**src/rtl/booth_r4_mult_seq.sv**
```systemverilog
// Sequential radix-4 Booth multiplier.
// Each BUSY cycle retires one Booth partial product. An optional low-column
// truncation mode is available. Valid/ready handshakes are used on both the
// operand side and the result side.
module booth_r4_mult_seq #(
    parameter int N        = 16,
    parameter int APPROX_K = 4
) (
    input  logic           clk,
    input  logic           rst,
    input  logic           in_valid,
    output logic           in_ready,
    input  logic [N-1:0]   a,
    input  logic [N-1:0]   b,
    input  logic           tc,
    input  logic           approx_en,
    output logic           out_valid,
    input  logic           out_ready,
    output logic [2*N-1:0] result
);

    localparam int W  = 2 * N;
    localparam int CW = $clog2(N / 2 + 2);

    // Columns below APPROX_K are dropped from every partial product in approximate mode
    localparam logic [W-1:0] LOW_ONES  = (W'(1) << APPROX_K) - W'(1);
    localparam logic [W-1:0] KEEP_MASK = ~LOW_ONES;

    typedef enum logic [1:0] {
        IDLE,
        BUSY,
        DONE
    } state_t;

    state_t         state;
    state_t         state_nxt;
    logic [W-1:0]   acc;
    logic [W-1:0]   mcand;      // A * 4^i, modulo 2^W
    logic [N+2:0]   bsh;        // {ext2, b, 1'b0}, shifted right two bits per digit
    logic           tc_r;
    logic           approx_r;
    logic [CW-1:0]  idx;
    logic           last;
    logic           accept;
    logic           neg;
    logic           dbl;
    logic           nz;
    logic [W-1:0]   mx;
    logic [W-1:0]   pp_full;
    logic [W-1:0]   pp_used;

    assign accept = in_valid && in_ready;
    assign last   = (idx == (tc_r ? CW'(N / 2 - 1) : CW'(N / 2)));
    assign result = acc;

    // State register
    always_ff @(posedge clk or posedge rst) begin
        if (rst) begin
            state <= IDLE;
        end else begin
            state <= state_nxt;
        end
    end

    // Next-state logic; the handshake outputs are decoded from the registered state only
    always_comb begin
        state_nxt = state;
        in_ready  = 1'b0;
        out_valid = 1'b0;
        case (state)
            IDLE: begin
                in_ready = 1'b1;
                if (in_valid) begin
                    state_nxt = BUSY;
                end
            end
            BUSY: begin
                if (last) begin
                    state_nxt = DONE;
                end
            end
            DONE: begin
                out_valid = 1'b1;
                if (out_ready) begin
                    state_nxt = IDLE;
                end
            end
            default: state_nxt = IDLE;
        endcase
    end

    // Booth digit recoding from the triplet {b[2i+1], b[2i], b[2i-1]}
    always_comb begin
        neg = 1'b0;
        dbl = 1'b0;
        nz  = 1'b0;
        case (bsh[2:0])
            3'b001, 3'b010: nz = 1'b1;
            3'b011:         begin nz = 1'b1; dbl = 1'b1; end
            3'b100:         begin nz = 1'b1; dbl = 1'b1; neg = 1'b1; end
            3'b101, 3'b110: begin nz = 1'b1; neg = 1'b1; end
            default:        nz = 1'b0;
        endcase
    end

    // Partial product: the invert-plus-one negation is completed in the same cycle.
    // The mask is applied to the complete two's-complement value.
    always_comb begin
        mx      = nz ? (dbl ? (mcand << 1) : mcand) : '0;
        pp_full = (mx ^ {W{neg}}) + W'(neg);
        pp_used = approx_r ? (pp_full & KEEP_MASK) : pp_full;
    end

    // Operand capture at accept, then one digit accumulated per BUSY cycle
    always_ff @(posedge clk or posedge rst) begin
        if (rst) begin
            acc      <= '0;
            mcand    <= '0;
            bsh      <= '0;
            tc_r     <= 1'b0;
            approx_r <= 1'b0;
            idx      <= '0;
        end else if (accept) begin
            acc      <= '0;
            mcand    <= {{N{tc & a[N-1]}}, a};
            bsh      <= {(tc ? {2{b[N-1]}} : 2'b00), b, 1'b0};
            tc_r     <= tc;
            approx_r <= approx_en;
            idx      <= '0;
        end else if (state == BUSY) begin
            acc   <= acc + pp_used;
            mcand <= mcand << 2;
            bsh   <= bsh >> 2;
            idx   <= idx + CW'(1);
        end
    end

endmodule
```
**config.mk**
```make
export PLATFORM = asap7
export DESIGN_NAME = booth_r4_mult_seq
export DESIGN_NICKNAME = d
export VERILOG_FILES = /design/src/rtl/booth_r4_mult_seq.sv
export SDC_FILE = /design/constraint.sdc
export NUM_CORES = 1
export LEC_CHECK = 0
export BUFFER_PORTS_ARGS = -buffer_cell BUFx4_ASAP7_75t_R
export CORE_MARGIN = 1.2
export CORE_UTILIZATION = 52
export CORNER = TC
export CTS_BUF_LIST = BUFx4_ASAP7_75t_R BUFx8_ASAP7_75t_R
export DETAILED_ROUTE_END_ITERATION = 6
export PLACE_DENSITY = 0.72
export SYNTH_ARGS = -nofsm -noshare
export SYNTH_HDL_FRONTEND = slang
export SYNTH_SLANG_ARGS = --single-unit
```
**constraint.sdc**
```tcl
# times in ps, capacitances in fF
create_clock -name clk -period 1290 [get_ports clk]
set_input_delay 64.5 -clock clk [delete_from_list [all_inputs] [get_ports clk]]
set_output_delay 64.5 -clock clk [all_outputs]
set_load 2 [all_outputs]
```
Word-level counts from Yosys, hierarchy flattened
Cells that the tools add are included.
- register bits: 91
- output and inout port bits: 34
- logic and storage cells: 53
- add/subtract/negate cells: 3
- equality and inequality tests: 12
- mux-type cells: 22
- bitwise gates (word level): 2
- reductions and logical operators: 7
- operators with widths (kind ; number):
    2-to-1 mux 32 bit ; 6
    2-to-1 mux 19 bit ; 2
    adder 32 x 1 -> 32 bit ; 1
    adder 32 bit ; 1
    XOR 32 bit ; 1
    2-to-1 mux 4 bit ; 4
    equality test 3 bit, second input constant ; 3
    2-to-1 mux 2 bit ; 4
    equality test 3 x 2 -> 1 bit, second input constant ; 2
    != test 2 bit, second input constant ; 3
    case mux 2 bit (3 select lines) ; 1
    OR reduction 6 bit ; 1
    2-to-1 mux 1 bit ; 5
    adder 4 x 1 -> 4 bit, second input constant ; 1
    equality test 4 bit ; 1
    equality test 3 x 1 -> 1 bit, second input constant ; 1
    AND reduction 3 bit ; 1
    OR reduction 3 bit ; 1
    equality test 2 x 1 -> 1 bit, second input constant ; 1
    equality test 2 bit, second input constant ; 1
    logical NOT 2 bit ; 1
    nonzero test 2 bit ; 1
    OR reduction 2 bit ; 1
    bitwise AND 1 bit ; 1
    logical AND 1 bit ; 1

Longest topological paths before layout
Gate-level depths: netlist of run 1.
- depth after elaboration: 11
- mapped depth: 21
- gate-level depth less buffers: 18

Least setup slack after synthesis of run 1
Ideal clock, no wire load.
- path type: flip-flop to flip-flop
- start point: register bsh[2]
- end point: register acc[28], in the netlist result[28]
- setup time: 26.0 ps
- arrival time: 648.1 ps
- data required time: 1264.0 ps
- slack: 615.9 ps
- stages on the path, launching flop included: 21
- buffers on the path: 5
- clock period less this slack: 674.1 ps
- cell sequence: DFFASRHQNx1 -> BUFx3 -> BUFx3 -> BUFx2 -> BUFx2 -> BUFx2 -> OA211x2 -> AO21x1 -> NAND2x1 -> FAx1 -> MAJx2 -> MAJx2 -> AOI22x1 -> OA211x2 -> OA22x2 -> OA211x2 -> OA21x2 -> OA21x2 -> XOR2x2 -> OA211x2 -> AOI21x1
- longest elaborated chain between the ends: 11
- elaborated cells between the ends (all ways): 20
- RTL lines (item ; RTL line ; text):
    start, declared ; 39 ; logic [N+2:0] bsh;
    start signal, assigned ; 126 ; bsh <= {(tc ? {2{b[N-1]}} : 2'b00), b, 1'b0};
    start signal, assigned ; 133 ; bsh <= bsh >> 2;
    equality test 3 bit or equality test 3 x 2 -> 1 bit (tied branches) ; 97 ; case (bsh[2:0])
    OR reduction 2 bit (no line) ; -- ;
    2-to-1 mux 1 bit ; 97 ;
    2-to-1 mux 32 bit (2 in series) ; 109 ; mx = nz ? (dbl ? (mcand << 1) : mcand) : '0;
    XOR 32 bit ; 110 ; pp_full = (mx ^ {W{neg}}) + W'(neg);
    adder 32 x 1 -> 32 bit * ; 110 ;
    2-to-1 mux 4 bit ; 111 ; pp_used = approx_r ? (pp_full & KEEP_MASK) : pp_full;
    adder 32 bit * ; 131 ; acc <= acc + pp_used;
    2-to-1 mux 32 bit * ; 130 ; end else if (state == BUSY) begin
    2-to-1 mux 32 bit * ; 123 ; end else if (accept) begin
    end signal, assigned ; 131 ;
    end, declared ; 37 ; logic [W-1:0] acc;
Every way passes the cells marked *; elsewhere a longest branch is shown, timed or not. The select of a mux whose other input is x is not followed.
A chain may end at the register's enable or synchronous reset.

Worst setup path after layout of run 1
- start point: register bsh[1]
- end point: register acc[31], in the netlist result[31]
The elaborated chain is that of the path after synthesis.

==> metrics.yaml, run 1 <==
mostFrequentLayoutCell: "INVx1"
grt_pass1_vias: 9558
cts_num_sinks: 90
finalSetupViolCount: 0
area_growth_pct: 7.57
cp-end-kind: "flop"
syn_area_um2: 139
die_h_um: 18.8
final_hold_viol_count: 0
post_drt_wl_per_cell_um: 2.42
ctsLongestPathBuffers: 2
irDropWorstVdd_v: 0.00269
hpwlAfterDp_um: 2360
start_util_pct: 52.6
worstPathRequired_ps: 1342
timing_worst_slew_pin_value_ps: 213
cts_hold_buf: 0
cap_violations: 0
crit_arrival_ps: 845
rrSetupSlack_ps: 498
finalCriticalPeriod_ps: 792
drc_errors: 0
dr.pass1.iters: 4
post-cts-setup-buffers: 0
fin_cells: 1318
maxSlewHeadroom_pct: 33.4
die_w_um: 18.8
rows: 60
timing.final.crit_share_pct: 61.4
fill_cells: 1430
endpoint: "result[31]$_DFFE_PP0P_"
status: "completed"
grt_setup_unrepaired: "false"
path_class: "reg2reg"
syn-instance-count: 1094
startpoint: "bsh[1]$_DFFE_PP0P_"
coreArea_um2: 264
slew_viol_final: 0
fmax_mhz: 1260
track_usage_pct: 10.7
multi_input_area_um2: 94.0
synth-seq-cells: 90
clk_latency_ps: 70
yosys_warnings: 1
grt_max_degree: 66
leakage_uw: 0.107
regArea_um2: 34.1
fin_area_um2: 150
avgViaCountPerCell: 8.44
grt_pass1_wl_um: 4880
setup-tns-final_ps: 0
clockRootBuffer: "BUFx4"
avgSynthCellArea_um2: 0.127
startpoint_type: "flop"
cts.htree.levels: 3
clock_skew_ps: 5.99
dieArea_um2: 352
synth_cell_types: 44
vias: 11100
gp_congestion: 0.602
drive_above_1_share_pct: 33.1
r2r_cells: 14
power_density_nw_per_um2: 7370
placed_area_um2: 148
r2r_start: "bsh[1]$_DFFE_PP0P_"
cts_tree: "built"
ios: 72
ys_seq_area_share_pct: 24.5
worst-path-max-fanout: 39
pre_cts_ws_ps: 510
setup_ws_ps: 498
cts_resized: 0
antennaDiodeCount: 0
routed_wl_um: 3190
dr.first_iter.drc_count: 371
detail-route-antenna-nets: 0
hp-class: "in2async"
overflow: 0
cts_buffers: 9
port_buffers: 71
place_inst: 1302
r2r-end: "result[31]$_DFFE_PP0P_"
nets: 1233
mostFrequentLayoutCells: "98 x INVx1, 90 x DFFASRHQNx1, 90 x TIEHIx1, 88 x AO21x1, 80 x BUFx4"
clk_pin_slew_ps: 30
layout make-up:
cell class	instances	area share (%)
inverters	100	2.95
multi-input cells	824	62.8
well taps	120	2.34
clock buffers	9	0.614
flip-flops and latches	90	22.8
repair buffers	78	5.25
clock inverters	7	0.565
tie cells	90	2.63
routing by layer:
| metal | up-vias | wire length, µm | track usage [%] |
|---|---|---|---|
| M6 | 0 | 0 | 0 |
| M1 | 4143 | - | - |
| M4 | 42 | 392 | 3.27 |
| M5 | 0 | 39 | 1.26 |
| M2 | 6220 | 1260 | 27.0 |
| M3 | 724 | 1490 | 20.6 |
| M7 | - | 0 | 0 |
cells in the mapped netlist (all sizes together):
master	count	area, µm²
INV	100	4.39
DFFASRHQN	90	34.1
AO21	88	7.70
BUF	79	6.52
OR3	74	6.47
AND3	58	5.07
XNOR2	52	8.34
OA21	46	4.69
AO32	45	5.25
AND2	41	3.65
XOR2	40	6.42
OA211	39	4.55
NAND2	36	3.15
OAI21	36	4.20
NOR2	31	2.71
OR2	31	2.71
OR4	29	2.96
AND4	24	2.45
AOI21	22	2.57
AO221	21	3.06
OA31	16	3.50
MAJ	14	1.84
AND5	13	1.52
NAND3	10	1.60
AOI22	7	1.02
OA22	7	1.02
OR5	7	0.816
AOI221	6	1.22
NOR3	6	0.962
AO31	5	1.17
OAI22	5	0.729
AO33	4	0.583
AOI211	4	0.700
AO211	2	0.467
FA	2	0.408
OA33	2	0.292
OA222	1	0.175
TIEHI	1	0.0437
per-stage QoR:
| step | util (%) | power (µW) | hold WS [ps] |
|---|---|---|---|
| floorplan | - | 967 | 65.9 |
| global placement | 55.9 | 1040 | 67.4 |
| detailed placement | 55.9 | 1050 | 68.2 |
| CTS | 56.6 | 1100 | 12.3 |
| global route | 56.6 | 1140 | 8.91 |
| finish | 56.6 | 1100 | 12.6 |
worst max-delay path, cell delays in order (launching register included):
cell and delay, ps:
DFFASRHQNx1 100, XOR2x2 102, AO32x1 56, OA21x2 48, AND4x1 97, AND4x1 68
OAI21x1 24, OR3x1 39, OR4x1 44, OA222x2 32, OA31x2 30, OA21x2 31
OA21x2 29, XOR2x2 33, AO221x1 27
cells by family (layout without fill, tap and decap cells):
logic type | Yosys count | count (layout) | share of synthesized area (%)
other | 1 | 90 | 0.0315
AO/OA/AOI/OAI | 356 | 356 | 30.9
adder cells (fa/ha/maj) | 16 | 16 | 1.61
XOR/XNOR | 92 | 92 | 10.6
AND/OR/NAND/NOR | 360 | 360 | 24.5
flip-flops | 90 | 90 | 24.5
buffers and inverters | 179 | 194 | 7.84
how the worst min path moves through the flow:
| stage | from | endpoint | slack [ps] |
|---|---|---|---|
| detailed placement | result[2]$_DFFE_PP0P_ | result[2]$_DFFE_PP0P_ | 68 |
| floorplan | result[2]$_DFFE_PP0P_ | result[2]$_DFFE_PP0P_ | 66 |
| finish | rst | mcand[26]$_DFFE_PP0P_ | 13 |
| global route | rst | mcand[26]$_DFFE_PP0P_ | 9 |
| CTS | rst | mcand[26]$_DFFE_PP0P_ | 12 |
| global placement | result[2]$_DFFE_PP0P_ | result[2]$_DFFE_PP0P_ | 67 |
sequential cells by signal, summed over array words and instances, names as in the netlist:
name / count
result: 32
bsh: 18
state: 2
mcand: 32
approx_r: 1
idx: 4
tc_r: 1
report_power, final:
group / leakage [µW] / total (µW) / internal (µW) / switching (µW)
logic: 0.0901 / 870 / 429 / 441
registers: 0.0148 / 182 / 131 / 51.5
clock network: 0.00183 / 49.8 / 15.6 / 34.1
Note: power is estimated with default switching activity, not from simulation.
==> run 2: changes to the inputs <==
==> constraint.sdc (replaced) <==
# times in ps, capacitances in fF
create_clock -name clk -period 800 [get_ports clk]
set_input_delay 40 -clock clk [delete_from_list [all_inputs] [get_ports clk]]
set_output_delay 40 -clock clk [all_outputs]
set_load 2 [all_outputs]
==> run 2 against run 1 <==
  * Global-route usage up 0.14 points
  * Final cell count up 1.1%
  * Sequential cell count unchanged
  * Via count up 1.1%
  * Clock-buffer cell count unchanged
  * Cell area up 1.0%
  * Routed wire length about the same
  * Setup slack worse by 410 ps
  * Sequential share of layout area down 0.23 points
  * Non-clock buffer count up 14
  * Register-to-register slack worse by 410 ps
  * Sequential power up 62%
  * Critical path type unchanged
  * Largest cell class unchanged
  * Largest power group unchanged
==> metrics.yaml, run 2 (synthesis results as in run 1) <==
drive_above_1_share_pct: 33.8  # was 33.1%
worst-path-max-fanout: 15  # was 39
routed_wl_um: 3190  # about the same
drc_errors: 0  # unchanged
slew_viol_final: 0  # unchanged
die_w_um: 18.8  # unchanged
avgViaCountPerCell: 8.44  # about the same
power_uw: 1790  # was 1100 µW
cts_tree: "built"  # unchanged
nets: 1247  # was 1233
cp-end-kind: "flop"  # unchanged
gp_congestion: 0.595  # was 0.602
fmax_mhz: 1410  # was 1260 MHz
ios: 72  # unchanged
maxSlewHeadroom_pct: 37.2  # was 33.4%
grt_setup_unrepaired: "false"  # unchanged
cap_violations: 0  # unchanged
dr.pass1.iters: 4  # unchanged
clockRootBuffer: "BUFx4"  # unchanged
mostFrequentLayoutCell: "INVx1"  # unchanged
fill_cells: 1436  # was 1430
hp-class: "in2async"  # unchanged
setup-tns-final_ps: 0  # unchanged
irDropWorstVdd_v: 0.00427  # was 0.00269 V
startpoint_type: "flop"  # unchanged
area_growth_pct: 8.67  # was 7.57%
r2r_cells: 15  # was 14
finalSetupViolCount: 0  # unchanged
start_util_pct: 52.6  # unchanged
fin_area_um2: 151  # was 150 µm²
final_hold_viol_count: 0  # unchanged
detail-route-antenna-nets: 0  # unchanged
place_inst: 1307  # was 1302
mostFrequentLayoutCells: "98 x INVx1, 90 x DFFASRHQNx1, 90 x TIEHIx1, 88 x AO21x1, 80 x BUFx4"  # unchanged
ctsLongestPathBuffers: 2  # unchanged
cts.htree.levels: 3  # unchanged
hold_ws_ps: 4.03  # was 12.6 ps
grt_pass1_wl_um: 4960  # was 4880 µm
coreArea_um2: 264  # unchanged
clk_pin_slew_ps: 33  # was 30 ps
clk_latency_ps: 71  # was 70 ps
cts_num_sinks: 90  # unchanged
cts_buffers: 9  # unchanged
dieArea_um2: 352  # unchanged
status: "completed"  # unchanged
rrSetupSlack_ps: 90  # was 498 ps
timing.final.crit_share_pct: 88.8  # was 61.4%
track_usage_pct: 10.8  # was 10.7%
multi_input_area_um2: 94.0  # unchanged
leakage_uw: 0.109  # was 0.107 µW
fin_cells: 1332  # was 1318
r2r_start: "bsh[1]$_DFFE_PP0P_"  # unchanged
finalCriticalPeriod_ps: 710  # was 792 ps
timing_worst_slew_pin_value_ps: 201  # was 213 ps
hpwlAfterDp_um: 2360  # about the same
dr.first_iter.drc_count: 369  # was 371
post_drt_wl_per_cell_um: 2.39  # was 2.42 µm
crit_arrival_ps: 759  # was 845 ps
rows: 60  # unchanged
placed_area_um2: 148  # about the same
r2r-end: "result[30]$_DFFE_PP0P_"  # was result[31]$_DFFE_PP0P_
overflow: 0  # unchanged
antennaDiodeCount: 0  # unchanged
regArea_um2: 34.1  # unchanged
worstPathRequired_ps: 849  # was 1342 ps
port_buffers: 71  # unchanged
grt_pass1_vias: 9551  # was 9558
clock_skew_ps: 7.10  # was 5.99 ps
die_h_um: 18.8  # unchanged
power_density_nw_per_um2: 11800  # was 7370 nW/µm²
path_class: "reg2reg"  # unchanged
vias: 11200  # was 11100
grt_max_degree: 66  # unchanged
-- run 2: cell types whose count changed in the layout (fill, tap and decap cells not counted) --
| cell | delta |
|---|---|
| BUFx2 | +9 |
| BUFx3 | +4 |
| INVx3 | -2 |
| INVx5 | +2 |
| BUFx6f | +1 |
| CKINVDCx5p33 | -1 |
| CKINVDCx6p67 | +1 |
| CKINVDCx8 | +1 |
| INVx2 | -1 |
| INVx6 | -1 |
| INVx8 | +1 |
-- run 2: worst max-delay path: stages, from the launching register on --
cell and delay, ps:
DFFASRHQNx1 101, XOR2x2 68, AO32x1 42, OAI21x1 47
OR4x1 81, BUFx3 43, OA31x2 28, OR4x1 44
OR4x1 44, OR4x1 41, AND2x4 24, OA211x2 31
OA21x2 25, XOR2x2 29, OA21x2 25, OAI21x1 12
-- run 2: where the power goes --
group          internal (µW)  leakage (µW)  switching [µW]  total, µW
combinational            694        0.0916             710       1400
sequential               211        0.0148            84.1        295
clock                   27.3       0.00218            58.9       86.2
-- run 2: worst max-delay path by stage --
stage	endpoint	start	cells past startpoint
after detailed placement	result[30]$_DFFE_PP0P_	bsh[1]$_DFFE_PP0P_	15
after global placement	result[30]$_DFFE_PP0P_	bsh[1]$_DFFE_PP0P_	15
after CTS	result[31]$_DFFE_PP0P_	bsh[1]$_DFFE_PP0P_	14
final	result[30]$_DFFE_PP0P_	bsh[1]$_DFFE_PP0P_	15
after global routing	result[31]$_DFFE_PP0P_	bsh[1]$_DFFE_PP0P_	14
after floorplan	result[28]$_DFFE_PP0P_	bsh[2]$_DFFE_PP0P_	20
-- run 2: per-layer routing --
| layer | GRT usage (%) | up-vias | wire, µm |
|---|---|---|---|
| M1 | - | 4171 | - |
| M2 | 27.7 | 6222 | 1260 |
| M3 | 20.8 | 806 | 1490 |
| M4 | 3.08 | 48 | 405 |
| M5 | 1.25 | 0 | 40 |
| M6 | 0 | 0 | 0 |
| M7 | 0 | - | 0 |
-- run 2: through the flow --
stage / utilization (%) / setup slack [ps]
CTS: 57.2 / 96.0
detailed placement: 56.1 / 98.4
global route: 57.2 / 74.9
finish: 57.2 / 89.5
global placement: 56.1 / 104
floorplan: - / 126
-- run 2: area by class of cell --
type	count	area share [%]
multi-input combinational	824	62.2
sequential	90	22.6
timing repair buffer	92	5.96
inverter	100	2.92
tie	90	2.61
tap	120	2.32
clock inverter	7	0.811
clock buffer	9	0.608
-- run 2: what timing repair did --
item | 4_1_cts | 5_1_grt
hold endpoints to repair | 35 | 0
setup buffers | 0 | 0
resized for setup | 0 | 0
hold buffers | 9 | 0
